==> config.mk <==
export PLATFORM = asap7
export DESIGN_NAME = mvm_lane_control_flat
export DESIGN_NICKNAME = d
export VERILOG_FILES = /design/src/rtl/mvm_pkg.sv /design/src/rtl/mvm_lane_control_if.sv /design/src/rtl/mvm_lat_shift.sv /design/src/rtl/mvm_lane_control.sv /design/src/flat_wrapper.sv
export SDC_FILE = /design/constraint.sdc
export NUM_CORES = 1
export LEC_CHECK = 0
export BUFFER_PORTS_ARGS = -buffer_cell BUFx2_ASAP7_75t_R
export CORE_MARGIN = 2.5
export CORE_UTILIZATION = 30
export CORNER = WC
export CTS_CLUSTER_DIAMETER = 50
export DETAILED_ROUTE_END_ITERATION = 8
export HOLD_SLACK_MARGIN = 8.0
export SLEW_MARGIN = 20
export SYNTH_ARGS = -nofsm -noshare
export SYNTH_HDL_FRONTEND = slang
export SYNTH_HIERARCHICAL = 1
export SYNTH_MINIMUM_KEEP_SIZE = 0
export SYNTH_SLANG_ARGS = --single-unit
==> constraint.sdc <==
# times in ps, capacitances in fF
create_clock -name clk -period 930 [get_ports clk]
set_clock_uncertainty 5 [all_clocks]
set_input_delay 186 -clock clk [delete_from_list [all_inputs] [get_ports clk]]
set_output_delay 186 -clock clk [all_outputs]
set_load 1 [all_outputs]
==> src/rtl/mvm_pkg.sv <==
// Shared types and default sizing for the MVM lane sequencer.
// Holds the controller state encoding and a width helper for degenerate sizes.
package mvm_pkg;

    localparam int MVM_N        = 8;
    localparam int MVM_LANES    = 4;
    localparam int MVM_MULT_LAT = 7;

    typedef enum logic [2:0] {
        IDLE,
        LOAD_W,
        LOAD_X,
        ISSUE,
        DRAIN,
        SEND
    } state_t;

    // Width of a counter/address that must hold 0..v-1, never narrower than one bit.
    function automatic int clog2_min1(input int v);
        return (v > 1) ? $clog2(v) : 1;
    endfunction

endpackage

==> src/rtl/mvm_lane_control_if.sv <==
// Load stream, bank strobes/addresses and result handshake of the MVM sequencer.
// master = controller side, slave = datapath/environment side.
interface mvm_lane_control_if
    import mvm_pkg::*;
#(
    parameter int N     = MVM_N,
    parameter int LANES = MVM_LANES
) ();

    localparam int AW_W = clog2_min1(N * N / LANES);
    localparam int AW_X = clog2_min1(N);
    localparam int GW   = clog2_min1(N / LANES);

    logic             input_valid;
    logic             input_ready;
    logic             new_matrix;
    logic [LANES-1:0] wr_en_w;
    logic [AW_W-1:0]  addr_w;
    logic             wr_en_x;
    logic [AW_X-1:0]  addr_x;
    logic             en_acc;
    logic             clear_acc;
    logic             output_valid;
    logic             output_ready;
    logic [GW-1:0]    out_group;
    logic [15:0]      stall_cycles;

    modport master (
        input  input_valid, new_matrix, output_ready,
        output input_ready, wr_en_w, addr_w, wr_en_x, addr_x,
        output en_acc, clear_acc, output_valid, out_group, stall_cycles
    );

    modport slave (
        output input_valid, new_matrix, output_ready,
        input  input_ready, wr_en_w, addr_w, wr_en_x, addr_x,
        input  en_acc, clear_acc, output_valid, out_group, stall_cycles
    );

endinterface

==> src/rtl/mvm_lat_shift.sv <==
// 1-bit valid delay line, DEPTH cycles from d_i to q_o.
// No backpressure: shifts every cycle; rst_n clears all stages asynchronously.
module mvm_lat_shift #(
    parameter int DEPTH = 7
) (
    input  logic clk,
    input  logic rst_n,
    input  logic d_i,
    output logic q_o
);

    logic [DEPTH-1:0] sh_q;
    logic [DEPTH-1:0] sh_d;

    generate
        if (DEPTH == 1) begin : g_one
            assign sh_d = d_i;
        end else begin : g_many
            assign sh_d = {sh_q[DEPTH-2:0], d_i};
        end
    endgenerate

    always_ff @(posedge clk or negedge rst_n) begin
        if (!rst_n) begin
            sh_q <= '0;
        end else begin
            sh_q <= sh_d;
        end
    end

    assign q_o = sh_q[DEPTH-1];

endmodule

==> src/rtl/mvm_lane_control.sv <==
// Sequencer for the LANES-wide pipelined MVM: loads W/x, issues column beats, returns row groups.
// Group latency N+MULT_LAT cycles from ISSUE; strobes/addresses combinational with the transfer.
// Holds output_valid until output_ready; optional stall counter under MVM_STALL_CNT_EN.
module mvm_lane_control
    import mvm_pkg::*;
#(
    parameter int N        = MVM_N,
    parameter int LANES    = MVM_LANES,
    parameter int MULT_LAT = MVM_MULT_LAT
) (
    input logic               clk,
    input logic               rst_n,
    mvm_lane_control_if.master bus
);

    localparam int LOG2N      = $clog2(N);
    localparam int LOG2L      = $clog2(LANES);
    localparam int CW         = clog2_min1(N * N);
    localparam int AW_W       = clog2_min1(N * N / LANES);
    localparam int AW_X       = clog2_min1(N);
    localparam int GW         = clog2_min1(N / LANES);
    localparam int DW         = clog2_min1(MULT_LAT);
    localparam int LAST_GROUP = N / LANES - 1;

    state_t          state_q, state_d;
    logic [CW-1:0]   cnt_q, cnt_d;
    logic [AW_X-1:0] col_q, col_d;
    logic [GW-1:0]   group_q, group_d;
    logic [DW-1:0]   drain_q, drain_d;
    logic            w_loaded_q, w_loaded_d;

    logic             in_ready;
    logic [LANES-1:0] wr_en_w;
    logic [AW_W-1:0]  addr_w;
    logic             wr_en_x;
    logic [AW_X-1:0]  addr_x;
    logic             clear_acc;
    logic             out_valid;
    logic             beat;
    logic             en_acc;

    // Word k = r*N + c lands in bank r%LANES at (r/LANES)*N + c.
    logic [LANES-1:0] w_bank_oh;
    logic [AW_W-1:0]  w_addr;
    logic [AW_W-1:0]  issue_addr;

    assign w_bank_oh  = LANES'(1) << ((cnt_q >> LOG2N) & CW'(LANES - 1));
    assign w_addr     = AW_W'(((cnt_q >> (LOG2N + LOG2L)) << LOG2N) | (cnt_q & CW'(N - 1)));
    assign issue_addr = AW_W'((CW'(group_q) << LOG2N) | CW'(col_q));

    always_comb begin
        state_d    = state_q;
        cnt_d      = cnt_q;
        col_d      = col_q;
        group_d    = group_q;
        drain_d    = drain_q;
        w_loaded_d = w_loaded_q;
        in_ready   = 1'b0;
        wr_en_w    = '0;
        addr_w     = '0;
        wr_en_x    = 1'b0;
        addr_x     = '0;
        clear_acc  = 1'b0;
        out_valid  = 1'b0;
        beat       = 1'b0;

        case (state_q)
            IDLE: begin
                in_ready  = 1'b1;
                clear_acc = 1'b1;
                if (bus.input_valid) begin
                    if (bus.new_matrix) begin
                        wr_en_w = w_bank_oh;
                        addr_w  = w_addr;
                        cnt_d   = cnt_q + CW'(1);
                        state_d = LOAD_W;
                    end else if (w_loaded_q) begin
                        wr_en_x = 1'b1;
                        addr_x  = AW_X'(cnt_q);
                        cnt_d   = cnt_q + CW'(1);
                        state_d = LOAD_X;
                    end
                end
            end
            LOAD_W: begin
                in_ready = 1'b1;
                if (bus.input_valid) begin
                    wr_en_w = w_bank_oh;
                    addr_w  = w_addr;
                    if (cnt_q == CW'(N * N - 1)) begin
                        cnt_d      = '0;
                        w_loaded_d = 1'b1;
                        state_d    = LOAD_X;
                    end else begin
                        cnt_d = cnt_q + CW'(1);
                    end
                end
            end
            LOAD_X: begin
                in_ready = 1'b1;
                if (bus.input_valid) begin
                    wr_en_x = 1'b1;
                    addr_x  = AW_X'(cnt_q);
                    if (cnt_q == CW'(N - 1)) begin
                        cnt_d   = '0;
                        col_d   = '0;
                        group_d = '0;
                        state_d = ISSUE;
                    end else begin
                        cnt_d = cnt_q + CW'(1);
                    end
                end
            end
            ISSUE: begin
                beat   = 1'b1;
                addr_w = issue_addr;
                addr_x = col_q;
                if (col_q == AW_X'(N - 1)) begin
                    col_d   = '0;
                    drain_d = '0;
                    state_d = DRAIN;
                end else begin
                    col_d = col_q + AW_X'(1);
                end
            end
            DRAIN: begin
                // The last beat reaches the accumulators in the final DRAIN cycle.
                if (drain_q == DW'(MULT_LAT - 1)) begin
                    drain_d = '0;
                    state_d = SEND;
                end else begin
                    drain_d = drain_q + DW'(1);
                end
            end
            SEND: begin
                out_valid = 1'b1;
                if (bus.output_ready) begin
                    clear_acc = 1'b1;
                    if (group_q == GW'(LAST_GROUP)) begin
                        group_d = '0;
                        state_d = IDLE;
                    end else begin
                        group_d = group_q + GW'(1);
                        state_d = ISSUE;
                    end
                end
            end
            default: state_d = IDLE;
        endcase
    end

    always_ff @(posedge clk or negedge rst_n) begin
        if (!rst_n) begin
            state_q    <= IDLE;
            cnt_q      <= '0;
            col_q      <= '0;
            group_q    <= '0;
            drain_q    <= '0;
            w_loaded_q <= 1'b0;
        end else begin
            state_q    <= state_d;
            cnt_q      <= cnt_d;
            col_q      <= col_d;
            group_q    <= group_d;
            drain_q    <= drain_d;
            w_loaded_q <= w_loaded_d;
        end
    end

    mvm_lat_shift #(
        .DEPTH(MULT_LAT)
    ) u_lat (
        .clk  (clk),
        .rst_n(rst_n),
        .d_i  (beat),
        .q_o  (en_acc)
    );

`ifdef MVM_STALL_CNT_EN
    logic [15:0] stall_q, stall_d;

    always_comb begin
        stall_d = stall_q;
        if (out_valid && !bus.output_ready && (stall_q != 16'hFFFF)) begin
            stall_d = stall_q + 16'd1;
        end
    end

    always_ff @(posedge clk or negedge rst_n) begin
        if (!rst_n) begin
            stall_q <= '0;
        end else begin
            stall_q <= stall_d;
        end
    end

    assign bus.stall_cycles = stall_q;
`else
    assign bus.stall_cycles = '0;
`endif

    assign bus.input_ready  = in_ready;
    assign bus.wr_en_w      = wr_en_w;
    assign bus.addr_w       = addr_w;
    assign bus.wr_en_x      = wr_en_x;
    assign bus.addr_x       = addr_x;
    assign bus.en_acc       = en_acc;
    assign bus.clear_acc    = clear_acc;
    assign bus.output_valid = out_valid;
    assign bus.out_group    = group_q;

endmodule

==> src/flat_wrapper.sv <==
// flat-port wrapper written by rule: the top's interface ports become plain ports
module mvm_lane_control_flat import mvm_pkg::*;
#(
    parameter int N        = MVM_N,
    parameter int LANES    = MVM_LANES,
    parameter int MULT_LAT = MVM_MULT_LAT
)
  (clk, rst_n, bus_input_valid, bus_new_matrix, bus_output_ready, bus_input_ready, bus_wr_en_w, bus_addr_w, bus_wr_en_x, bus_addr_x, bus_en_acc, bus_clear_acc, bus_output_valid, bus_out_group, bus_stall_cycles);
  mvm_lane_control_if #(.N(N), .LANES(LANES)) bus_i ();
  input logic clk;
  input logic rst_n;
  input wire logic [$bits(bus_i.input_valid)-1:0] bus_input_valid;
  input wire logic [$bits(bus_i.new_matrix)-1:0] bus_new_matrix;
  input wire logic [$bits(bus_i.output_ready)-1:0] bus_output_ready;
  output wire logic [$bits(bus_i.input_ready)-1:0] bus_input_ready;
  output wire logic [$bits(bus_i.wr_en_w)-1:0] bus_wr_en_w;
  output wire logic [$bits(bus_i.addr_w)-1:0] bus_addr_w;
  output wire logic [$bits(bus_i.wr_en_x)-1:0] bus_wr_en_x;
  output wire logic [$bits(bus_i.addr_x)-1:0] bus_addr_x;
  output wire logic [$bits(bus_i.en_acc)-1:0] bus_en_acc;
  output wire logic [$bits(bus_i.clear_acc)-1:0] bus_clear_acc;
  output wire logic [$bits(bus_i.output_valid)-1:0] bus_output_valid;
  output wire logic [$bits(bus_i.out_group)-1:0] bus_out_group;
  output wire logic [$bits(bus_i.stall_cycles)-1:0] bus_stall_cycles;
  assign bus_i.input_valid = bus_input_valid;
  assign bus_i.new_matrix = bus_new_matrix;
  assign bus_i.output_ready = bus_output_ready;
  assign bus_input_ready = bus_i.input_ready;
  assign bus_wr_en_w = bus_i.wr_en_w;
  assign bus_addr_w = bus_i.addr_w;
  assign bus_wr_en_x = bus_i.wr_en_x;
  assign bus_addr_x = bus_i.addr_x;
  assign bus_en_acc = bus_i.en_acc;
  assign bus_clear_acc = bus_i.clear_acc;
  assign bus_output_valid = bus_i.output_valid;
  assign bus_out_group = bus_i.out_group;
  assign bus_stall_cycles = bus_i.stall_cycles;
  mvm_lane_control #(.N(N), .LANES(LANES), .MULT_LAT(MULT_LAT)) u_core (.clk(clk), .rst_n(rst_n), .bus(bus_i));
endmodule
==> metrics.yaml, run 1 <==
clock_tree:
  cts.sinks: 24
  cts_hold_buffers: 0
  cts_root_buffer: "BUFx2"
  postCtsResizedCells: 0
  clk_latency_ps: 74
  htreeDepth: 1
  cts_tree: "built"
  post-cts-setup-buffers: 0
  cts_buffers: 3
  path_clk_slew_ps: 64
  ctsLongestPathBuffers: 2
floorplan:
  ios: 38
  dieArea_um2: 186.8
  num_rows: 31
  design.core.area_um2: 71.86
  die_h_um: 13.67
  initial_core_util: 0.3137
  die_x_um: 13.67
pwr:
  powerDensity_mw_per_mm2: 5057
  peakVddDrop_mv: 0.9379
  power.leakage_uw: 0.2334
  total_power_uw: 129.3
drt:
  drtIter0Drc: 67
  viasPerCell: 5.634
  drc_errors: 0
  wl_m4_um: 50
  wl_um: 454
  drtPass1Iterations: 3
  drtAntennaViolNets: 0
  vias: 1493
  drt-m2-wl_um: 172
  wl_m3_um: 198
  wl_per_cell_um: 1.713
hold_path:
  hp-class: "reg -> reg"
  min_from: "u_core/u_lat/sh_q[5]$_DFF_PN0_"
  min_to: "u_core/u_lat/sh_q[6]$_DFF_PN0_"
  holdPathStages: 1
global_routing:
  grt_overflow: 0
  grtUsageTotal: 0.02946
  grt_pass1_vias: 1317
  grt_start_max_net_pins: 25
  grt_first_pass_wirelength_um: 710
timing:
  relSlewSlack: 0.4075
  period_needed_ps: 726.5
  finalSetupTns_ps: 0
  setup_viol: 0
  slew_viol_final: 0
  clock.fmax_mhz: 1376
  fin_crit_sh: 0.7812
  rsz0062_at_grt: "no"
  worstMarginPinSlew_ps: 189.6
  hold_violations: 0
yosys:
  synth-seq-cells: 24
  netlist_area_um2: 22.54
  synth_cells: 169
  yosysSeqAreaShare: 0.4036
  avgSynthCellArea_um2: 0.1334
  ys_types: 32
  synth-warning-count: 34
job:
  maxCapViolCount: 0
critical_path:
  worstReg2RegEnd: "u_core/state_q[2]$_DFFE_PN0P_"
  critical_path_arrival_ps: 536
  worstSetupPathType: "reg -> out"
  worstPathMaxFanout: 11
  cp-start-kind: "flip-flop"
  r2r_cells: 6
  endpoint_kind: "output port"
  r2r_slack_ps: 358
  worstPathRequired_ps: 739
  worstReg2RegStart: "u_core/state_q[2]$_DFFE_PN0P_"
finish:
  final_cell_mix: "BUFx2, DFFASRHQNx1, TIEHIx1"
  register_area_um2: 9.098
  area_growth_pct: 13.45
  antenna_cells: 0
  multiInputGateArea_um2: 10.03
  drive_above_1_share: 0.2857
  design_area_um2: 25.57
  fillCellCount: 406
  final_core_util: 0.3559
  nets: 209
place:
  numPortBuffers: 21
  post_dp_cell_area_um2: 25.28
  dpl.hpwl_um: 374.6
  gp_congestion: 0.5352
run_status:
  status: "complete, no violations"
cells by family after synthesis:
family / Yosys count / share of synthesized area
flops: 24 / 0.4036
simple gates: 53 / 0.2160
xor+xnor: 5 / 0.03558
other cells: 3 / 0.005821
buf+inv: 47 / 0.1455
compound gates: 37 / 0.1934
final cells by class:
type / instances / share of cell area
clock buffers: 3 / 0.008552
clock inverters: 1 / 0.002851
inverters: 19 / 0.04162
multi-input cells: 95 / 0.3922
flip-flops and latches: 24 / 0.3558
well taps: 62 / 0.07070
tie cells: 40 / 0.06842
repair buffers: 21 / 0.05986
per-stage QoR:
stage	cells	hold WS (ps)	setup slack (ps)
floorplan	206	69.25	431.9
global placement	261	69.98	303.3
detailed placement	261	70.06	297.3
CTS	265	67.72	198.1
global route	265	68.75	176.7
finish	265	63.94	203.5
critical path, cell delays in order (launching register included):
cell and delay, ps:
DFFASRHQNx1 140, INVx1 83, OR3x1 107, OR2x2 74, OAI21x1 21, BUFx2 34
synthesized netlist by cell type:
master       count  area (um2)
AO21x1           5      0.4374
AOI21x1          5      0.5832
OR3x1           13       1.137
AND2x2           6      0.5249
NAND2x1         12       1.050
NOR2x1           4      0.3499
BUFx6f           1      0.1458
AO222x2          1      0.1750
OR4x2            2      0.2333
INVx3            8      0.5832
XNOR2x2          2      0.3208
OA211x2          3      0.3499
AOI22x1          1      0.1458
TIEHIx1          2     0.08748
XOR2x2           3      0.4811
INVx1           11      0.4811
BUFx2           24       1.750
AO221x1          1      0.1458
AND4x1           2      0.2041
OAI21x1          7      0.8165
BUFx3            1     0.08748
AO32x1           1      0.1166
OA21x2           7      0.7144
DFFASRHQNx1     24       9.098
OR4x1            5      0.5103
NOR3x1           1      0.1604
BUFx4f           1      0.1166
OR2x2            1     0.08748
TIELOx1          1     0.04374
BUFx5            1      0.1166
AND3x1           7      0.6124
OAI22x1          6      0.8748
sequential cells by signal, indices dropped and copies added (netlist names):
name                  cells
u_core/col_q              3
u_core/drain_q            3
u_core/state_q            3
u_core/cnt_q              6
u_core/w_loaded_q         1
u_core/u_lat/sh_q         7
u_core/bus.out_group      1
metal layers:
| layer | vias up | part of all wire | GRT usage |
|---|---|---|---|
| M1 | 577 | - | - |
| M2 | 805 | 0.38 | 0.06432 |
| M3 | 83 | 0.44 | 0.05270 |
| M4 | 28 | 0.11 | 0.01639 |
| M5 | 0 | 0.073 | 0.01143 |
| M6 | 0 | 0 | 0 |
| M7 | - | 0 | 0 |
where the power goes:
group / total [uW] / internal (uW) / switching, uW
Sequential: 54.0 / 36.1 / 17.8
Combinational: 65.1 / 33.7 / 31.2
Clock: 10.3 / 3.01 / 7.25
Total: 129 / 72.8 / 56.3
worst max-delay path by stage:
stage                                        from       endpoint  slack (ps)  cells past startpoint
finish              u_core/state_q[2]$_DFFE_PN0P_  bus_addr_w[0]         203                      5
floorplan                          bus_new_matrix  bus_addr_x[1]         432                      3
CTS                 u_core/state_q[2]$_DFFE_PN0P_  bus_addr_w[0]         198                      5
detailed placement  u_core/state_q[2]$_DFFE_PN0P_  bus_addr_w[0]         297                      5
global route        u_core/state_q[2]$_DFFE_PN0P_  bus_addr_w[0]         177                      5
global placement    u_core/state_q[2]$_DFFE_PN0P_  bus_addr_w[0]         303                      5
No activity file was read; power rests on OpenSTA's default activity.
==> inputs of run 2 (changes only) <==
==> constraint.sdc (replaced) <==
# times in ps, capacitances in fF
create_clock -name clk -period 670 [get_ports clk]
set_clock_uncertainty 5 [all_clocks]
set_input_delay 134 -clock clk [delete_from_list [all_inputs] [get_ports clk]]
set_output_delay 134 -clock clk [all_outputs]
set_load 1 [all_outputs]
==> run 2 against run 1 <==
  * Sequential share of layout area is 0.10 points lower
  * Global-route usage hardly changed
  * Register-to-register slack worse by 200 ps
  * Flip-flop and latch count stayed put
  * Largest cell class unchanged
  * Largest power group unchanged
==> metrics.yaml, run 2 (same netlist as run 1, synthesis figures left out) <==
drt:
  viasPerCell: 5.827
  drtAntennaViolNets: 0
  drtIter0Drc: 26
  drtPass1Iterations: 4
  wl_per_cell_um: 1.744
  vias: 1550
  wl_um: 464
  drc_errors: 0
timing:
  worstMarginPinSlew_ps: 167.3
  clock.fmax_mhz: 1627
  finalSetupTns_ps: 0
  slew_viol_final: 0
  fin_crit_sh: 0.9172
  setup_viol: 0
  period_needed_ps: 614.5
  hold_violations: 0
  holdWs_ps: 61.44
  relSlewSlack: 0.4772
  rsz0062_at_grt: "no"
finish:
  final_cell_mix: "BUFx2, DFFASRHQNx1, TIEHIx1"
  multiInputGateArea_um2: 10.03
  largest_register_ffs: 7
  regMostFlops: "u_core/u_lat/sh_q"
  reg_top3: "u_core/u_lat/sh_q: 7 flops, u_core/cnt_q: 6 flops"
  area_growth_pct: 13.78
  fillCellCount: 386
  design_area_um2: 25.65
  final_common_cell: "BUFx2"
  register_area_um2: 9.098
  drive_above_1_share: 0.2892
  instances_no_fill: 266
  antenna_cells: 0
  nets: 211
place:
  dp_cells: 263
  dpl.hpwl_um: 379.6
  numPortBuffers: 21
  post_dp_cell_area_um2: 25.43
  gp_congestion: 0.5299
critical_path:
  worstReg2RegEnd: "u_core/state_q[1]$_DFFE_PN0P_"
  worstReg2RegStart: "u_core/state_q[2]$_DFFE_PN0P_"
  r2r_cells: 6
  worstPathMaxFanout: 9
  endpoint_kind: "output port"
  r2r_slack_ps: 155
  worstPathRequired_ps: 531
  cp-start-kind: "flip-flop"
  critical_path_arrival_ps: 476
  crit_start: "u_core/state_q[2]$_DFFE_PN0P_"
  worstSetupPathType: "reg -> out"
floorplan:
  dieArea_um2: 186.8
  die_h_um: 13.67
  num_rows: 31
  initial_core_util: 0.3137
  die_x_um: 13.67
  design.core.area_um2: 71.86
  ios: 38
pwr:
  power_frac_clock: 0.074
  p_sw_frac: 0.4338
  power.leakage_uw: 0.2342
  powerDensity_mw_per_mm2: 7000
  p_int_uw: 101.4
  p_sw_uw: 77.88
  p_seq_frac: 0.408
  peakVddDrop_mv: 1.354
  combPwrFrac: 0.518
clock_tree:
  cts_tree: "built"
  cts.sinks: 24
  path_clk_slew_ps: 65
  cts_buffers: 3
  postCtsResizedCells: 0
  htreeDepth: 1
  cts_root_buffer: "BUFx2"
  post-cts-setup-buffers: 0
  ctsLongestPathBuffers: 2
  cts_hold_buffers: 0
  clk_latency_ps: 74
global_routing:
  grt_start_max_net_pins: 25
  grtUsageTotal: 0.02957
  grt_pass1_vias: 1343
  grt_first_pass_wirelength_um: 705
  grt_overflow: 0
job:
  maxCapViolCount: 0
hold_path:
  holdPathStages: 1
  min_to: "u_core/u_lat/sh_q[6]$_DFF_PN0_"
  min_from: "u_core/u_lat/sh_q[5]$_DFF_PN0_"
  hp-class: "reg -> reg"
run_status:
  status: "complete, no violations"
[run 2: per-layer routing]
| metal | routed length, um | up-vias | track usage | part of all wire |
|---|---|---|---|---|
| M4 | 43 | 28 | 0.01488 | 0.093 |
| M5 | 30 | 0 | 0.01055 | 0.065 |
| M6 | 0 | 0 | 0 | 0 |
| M7 | 0 | - | 0 | 0 |
| M3 | 213 | 68 | 0.05385 | 0.46 |
| M1 | - | 580 | - | - |
| M2 | 176 | 874 | 0.06566 | 0.38 |
[run 2: worst max-delay path, stage by stage, from the launching register on]
cell and delay [ps]:
DFFASRHQNx1 141, INVx1 34, OR3x1 95, OR2x2 75, OAI21x1 21, BUFx2 34
[run 2: worst max path at each step]
stage / to / slack [ps] / cells past startpoint
2_1_floorplan: u_core/state_q[2]$_DFFE_PN0P_ / 236 / 6
3_3_place_gp: bus_addr_w[0] / 154 / 4
3_5_place_dp: bus_addr_x[0] / 148 / 4
4_1_cts: bus_addr_x[0] / 54 / 4
5_1_grt: bus_addr_w[0] / 30 / 5
6_report: bus_addr_w[0] / 55 / 5
[run 2: final cells by class]
class	instances	share of cell area
multi-input cells	95	0.3911
flip-flops and latches	24	0.3547
well taps	62	0.07049
tie cells	40	0.06822
repair buffers	23	0.06538
inverters	19	0.04150
clock buffers	3	0.008528
[run 2: power groups by stage]
| stage | Sequential (uW) | Clock [uW] | Combinational (uW) |
|---|---|---|---|
| after detailed placement | 74.6 | 0 | 93.7 |
| after CTS | 73.5 | 13.8 | 94.2 |
| final | 73.2 | 13.3 | 93.0 |
| after global routing | 75.1 | 14.8 | 99.1 |
| after global placement | 74.3 | 0 | 93.7 |
| after floorplan | 62.4 | 0 | 95.8 |
[run 2: metrics by stage]
stage,power [uW],setup WS (ps),util
2_1_floorplan,158.3,236.3,-
3_3_place_gp,168.0,154.0,0.3538
3_5_place_dp,168.4,147.6,0.3538
4_1_cts,181.4,54.04,0.3569
5_1_grt,189.1,30.16,0.3569
6_report,179.5,55.46,0.3569
==> inputs of run 3 (changes only) <==
--- a/config.mk
+++ b/config.mk
@@ -6,12 +6,15 @@
 export NUM_CORES = 1
 export LEC_CHECK = 0
 export BUFFER_PORTS_ARGS = -buffer_cell BUFx2_ASAP7_75t_R
+export CELL_PAD_IN_SITES_DETAIL_PLACEMENT = 1
+export CELL_PAD_IN_SITES_GLOBAL_PLACEMENT = 2
 export CORE_MARGIN = 2.5
 export CORE_UTILIZATION = 30
 export CORNER = WC
 export CTS_CLUSTER_DIAMETER = 50
 export DETAILED_ROUTE_END_ITERATION = 8
 export HOLD_SLACK_MARGIN = 8.0
+export PLACE_DENSITY_LB_ADDON = 0.1
 export SLEW_MARGIN = 20
 export SYNTH_ARGS = -nofsm -noshare
 export SYNTH_HDL_FRONTEND = slang
==> run 3 against run 2 <==
  * Largest cell class unchanged
  * Highest routed layer unchanged
  * Count of clock-buffer cells in the layout unchanged
  * Critical path depth is 1 lower
  * Flip-flop and latch count is the same
  * Via count rose by 0.45%
  * Cell count rose by 0.38%
==> metrics.yaml, run 3 (same netlist as run 1, synthesis figures left out) <==
finish:
  reg_top3: "u_core/u_lat/sh_q: 7 flops, u_core/cnt_q: 6 flops"
  drive_above_1_share: 0.2927
  fillCellCount: 454
  antenna_cells: 0
  final_common_cell: "BUFx2"
  area_growth_pct: 14.10
  final_cell_mix: "BUFx2, DFFASRHQNx1, TIEHIx1"
  largest_register_ffs: 7
  nets: 211
  regMostFlops: "u_core/u_lat/sh_q"
pwr:
  powerDensity_mw_per_mm2: 7143
  total_power_uw: 183.7
  combPwrFrac: 0.512
  p_sw_uw: 81.45
  power_frac_clock: 0.084
  p_sw_frac: 0.4434
  p_int_uw: 102.0
  peakVddDrop_mv: 1.363
  power.leakage_uw: 0.2353
  p_seq_frac: 0.404
timing:
  period_needed_ps: 624.2
  finalSetupTns_ps: 0
  fin_crit_sh: 0.9317
  slew_viol_final: 0
  relSlewSlack: 0.4676
  setup_viol: 0
  clock.fmax_mhz: 1602
  rsz0062_at_grt: "no"
  hold_violations: 0
  worstMarginPinSlew_ps: 170.4
drt:
  viasPerCell: 5.831
  drtPass1Iterations: 4
  vias: 1557
  wl_um: 531
  wl_m4_um: 36
  drtAntennaViolNets: 0
  wl_per_cell_um: 1.989
  drt-m2-wl_um: 203
  drtIter0Drc: 40
  drc_errors: 0
  wl_m3_um: 253
floorplan:
  dieArea_um2: 186.8
  ios: 38
  die_h_um: 13.67
  num_rows: 31
  design.core.area_um2: 71.86
  die_x_um: 13.67
  initial_core_util: 0.3137
place:
  dpl.hpwl_um: 429.9
  numPortBuffers: 21
  gp_congestion: 0.5581
critical_path:
  cp.depth: 4
  critical_path_arrival_ps: 485
  critical_path.top_delay_family: "simple AND/OR/NAND/NOR gates"
  max_stage_delay_ps: 163
  crit_buf_inv: 1
  setup.worst_path.end: "bus_addr_w[0]"
  r2r_slack_ps: 157
  cp-start-kind: "flip-flop"
  worstReg2RegEnd: "u_core/state_q[0]$_DFFE_PN0P_"
  worstSetupPathType: "reg -> out"
  endpoint_kind: "output port"
  r2r_cells: 5
  worstReg2RegStart: "u_core/state_q[1]$_DFFE_PN0P_"
  cp_cell_sequence: "OR3x1 > OR2x2 > OAI21x1 > BUFx2"
  worstPathRequired_ps: 531
  critPathSlowestCell: "DFFASRHQNx1"
  worstPathMaxFanout: 13
  crit_start: "u_core/state_q[1]$_DFFE_PN0P_"
clock_tree:
  cts_buffers: 3
  cts_hold_buffers: 0
  clk_latency_ps: 76
  cts_tree: "built"
  htreeDepth: 1
  cts_root_buffer: "BUFx2"
  post-cts-setup-buffers: 0
  cts.sinks: 24
  ctsLongestPathBuffers: 2
  postCtsResizedCells: 0
  path_clk_slew_ps: 72
run_status:
  status: "complete, no violations"
job:
  maxCapViolCount: 0
global_routing:
  grtUsagem2: 0.07154
  grtUsageTotal: 0.03357
  grt_pass1_vias: 1427
  grt_start_max_net_pins: 25
  busiest_layer: "M2"
  grtUsagem3: 0.06710
  grt_overflow: 0
  grt_first_pass_wirelength_um: 780
  use_m4: 0.01122
hold_path:
  hp-class: "in -> async"
[run 3: cell count changes in the layout (fill, tap and decap cells not counted), sizes merged]
cell  previous run  this run
INV             19        20
[run 3: power groups by stage]
stage	Clock, uW	Sequential, uW	Combinational [uW]
after global routing	16.7	75.8	99.5
final	15.5	74.1	94.1
after CTS	15.9	74.3	95.1
after detailed placement	0	75.3	94.7
after floorplan	0	62.4	95.8
after global placement	0	75.1	94.3
[run 3: worst register-to-register path, stage delays in order, from the launching register on]
cell	delay, ps
DFFASRHQNx1	161
OR3x1	112
INVx3	44
AO222x2	82
OR4x1	64
OAI21x1	15
[run 3: cell type report]
cell class / instances / area [um2] / area share
Multi-Input combinational cell: 95 / 10.03 / 0.3900
Clock buffer: 3 / 0.2187 / 0.008503
Tap cell: 62 / 1.808 / 0.07029
Timing Repair Buffer: 23 / 1.677 / 0.06519
Clock inverter: 1 / 0.07290 / 0.002834
Sequential cell: 24 / 9.098 / 0.3537
Inverter: 19 / 1.064 / 0.04138
Tie cell: 40 / 1.750 / 0.06803
[run 3: per-layer routing]
metal  up-vias  share of wire
M2         876           0.38
M4          30          0.068
M1         581              -
M6           0              0
M7           -              0
M3          70           0.48
M5           0          0.070
[run 3: worst min-delay path by stage]
stage	end	slack [ps]	cells past startpoint
floorplan	u_core/u_lat/sh_q[1]$_DFF_PN0_	69	1
global placement	u_core/u_lat/sh_q[5]$_DFF_PN0_	70	1
detailed placement	u_core/u_lat/sh_q[4]$_DFF_PN0_	70	1
CTS	u_core/u_lat/sh_q[5]$_DFF_PN0_	68	1
global route	u_core/u_lat/sh_q[1]$_DFF_PN0_	68	1
finish	u_core/u_lat/sh_q[6]$_DFF_PN0_	67	1
[run 3: per-stage QoR]
step           instances  hold WS (ps)    util  setup slack [ps]  cell area [um2]
3_5_place_dp         263         70.18  0.3538             143.9            25.43
5_1_grt              267         67.99  0.3579             26.38            25.72
6_report             267         66.75  0.3579             45.78            25.72
2_1_floorplan        206         69.25       -             236.3            24.16
3_3_place_gp         263         69.74  0.3538             152.5            25.43
4_1_cts              267         67.88  0.3579             42.35            25.72
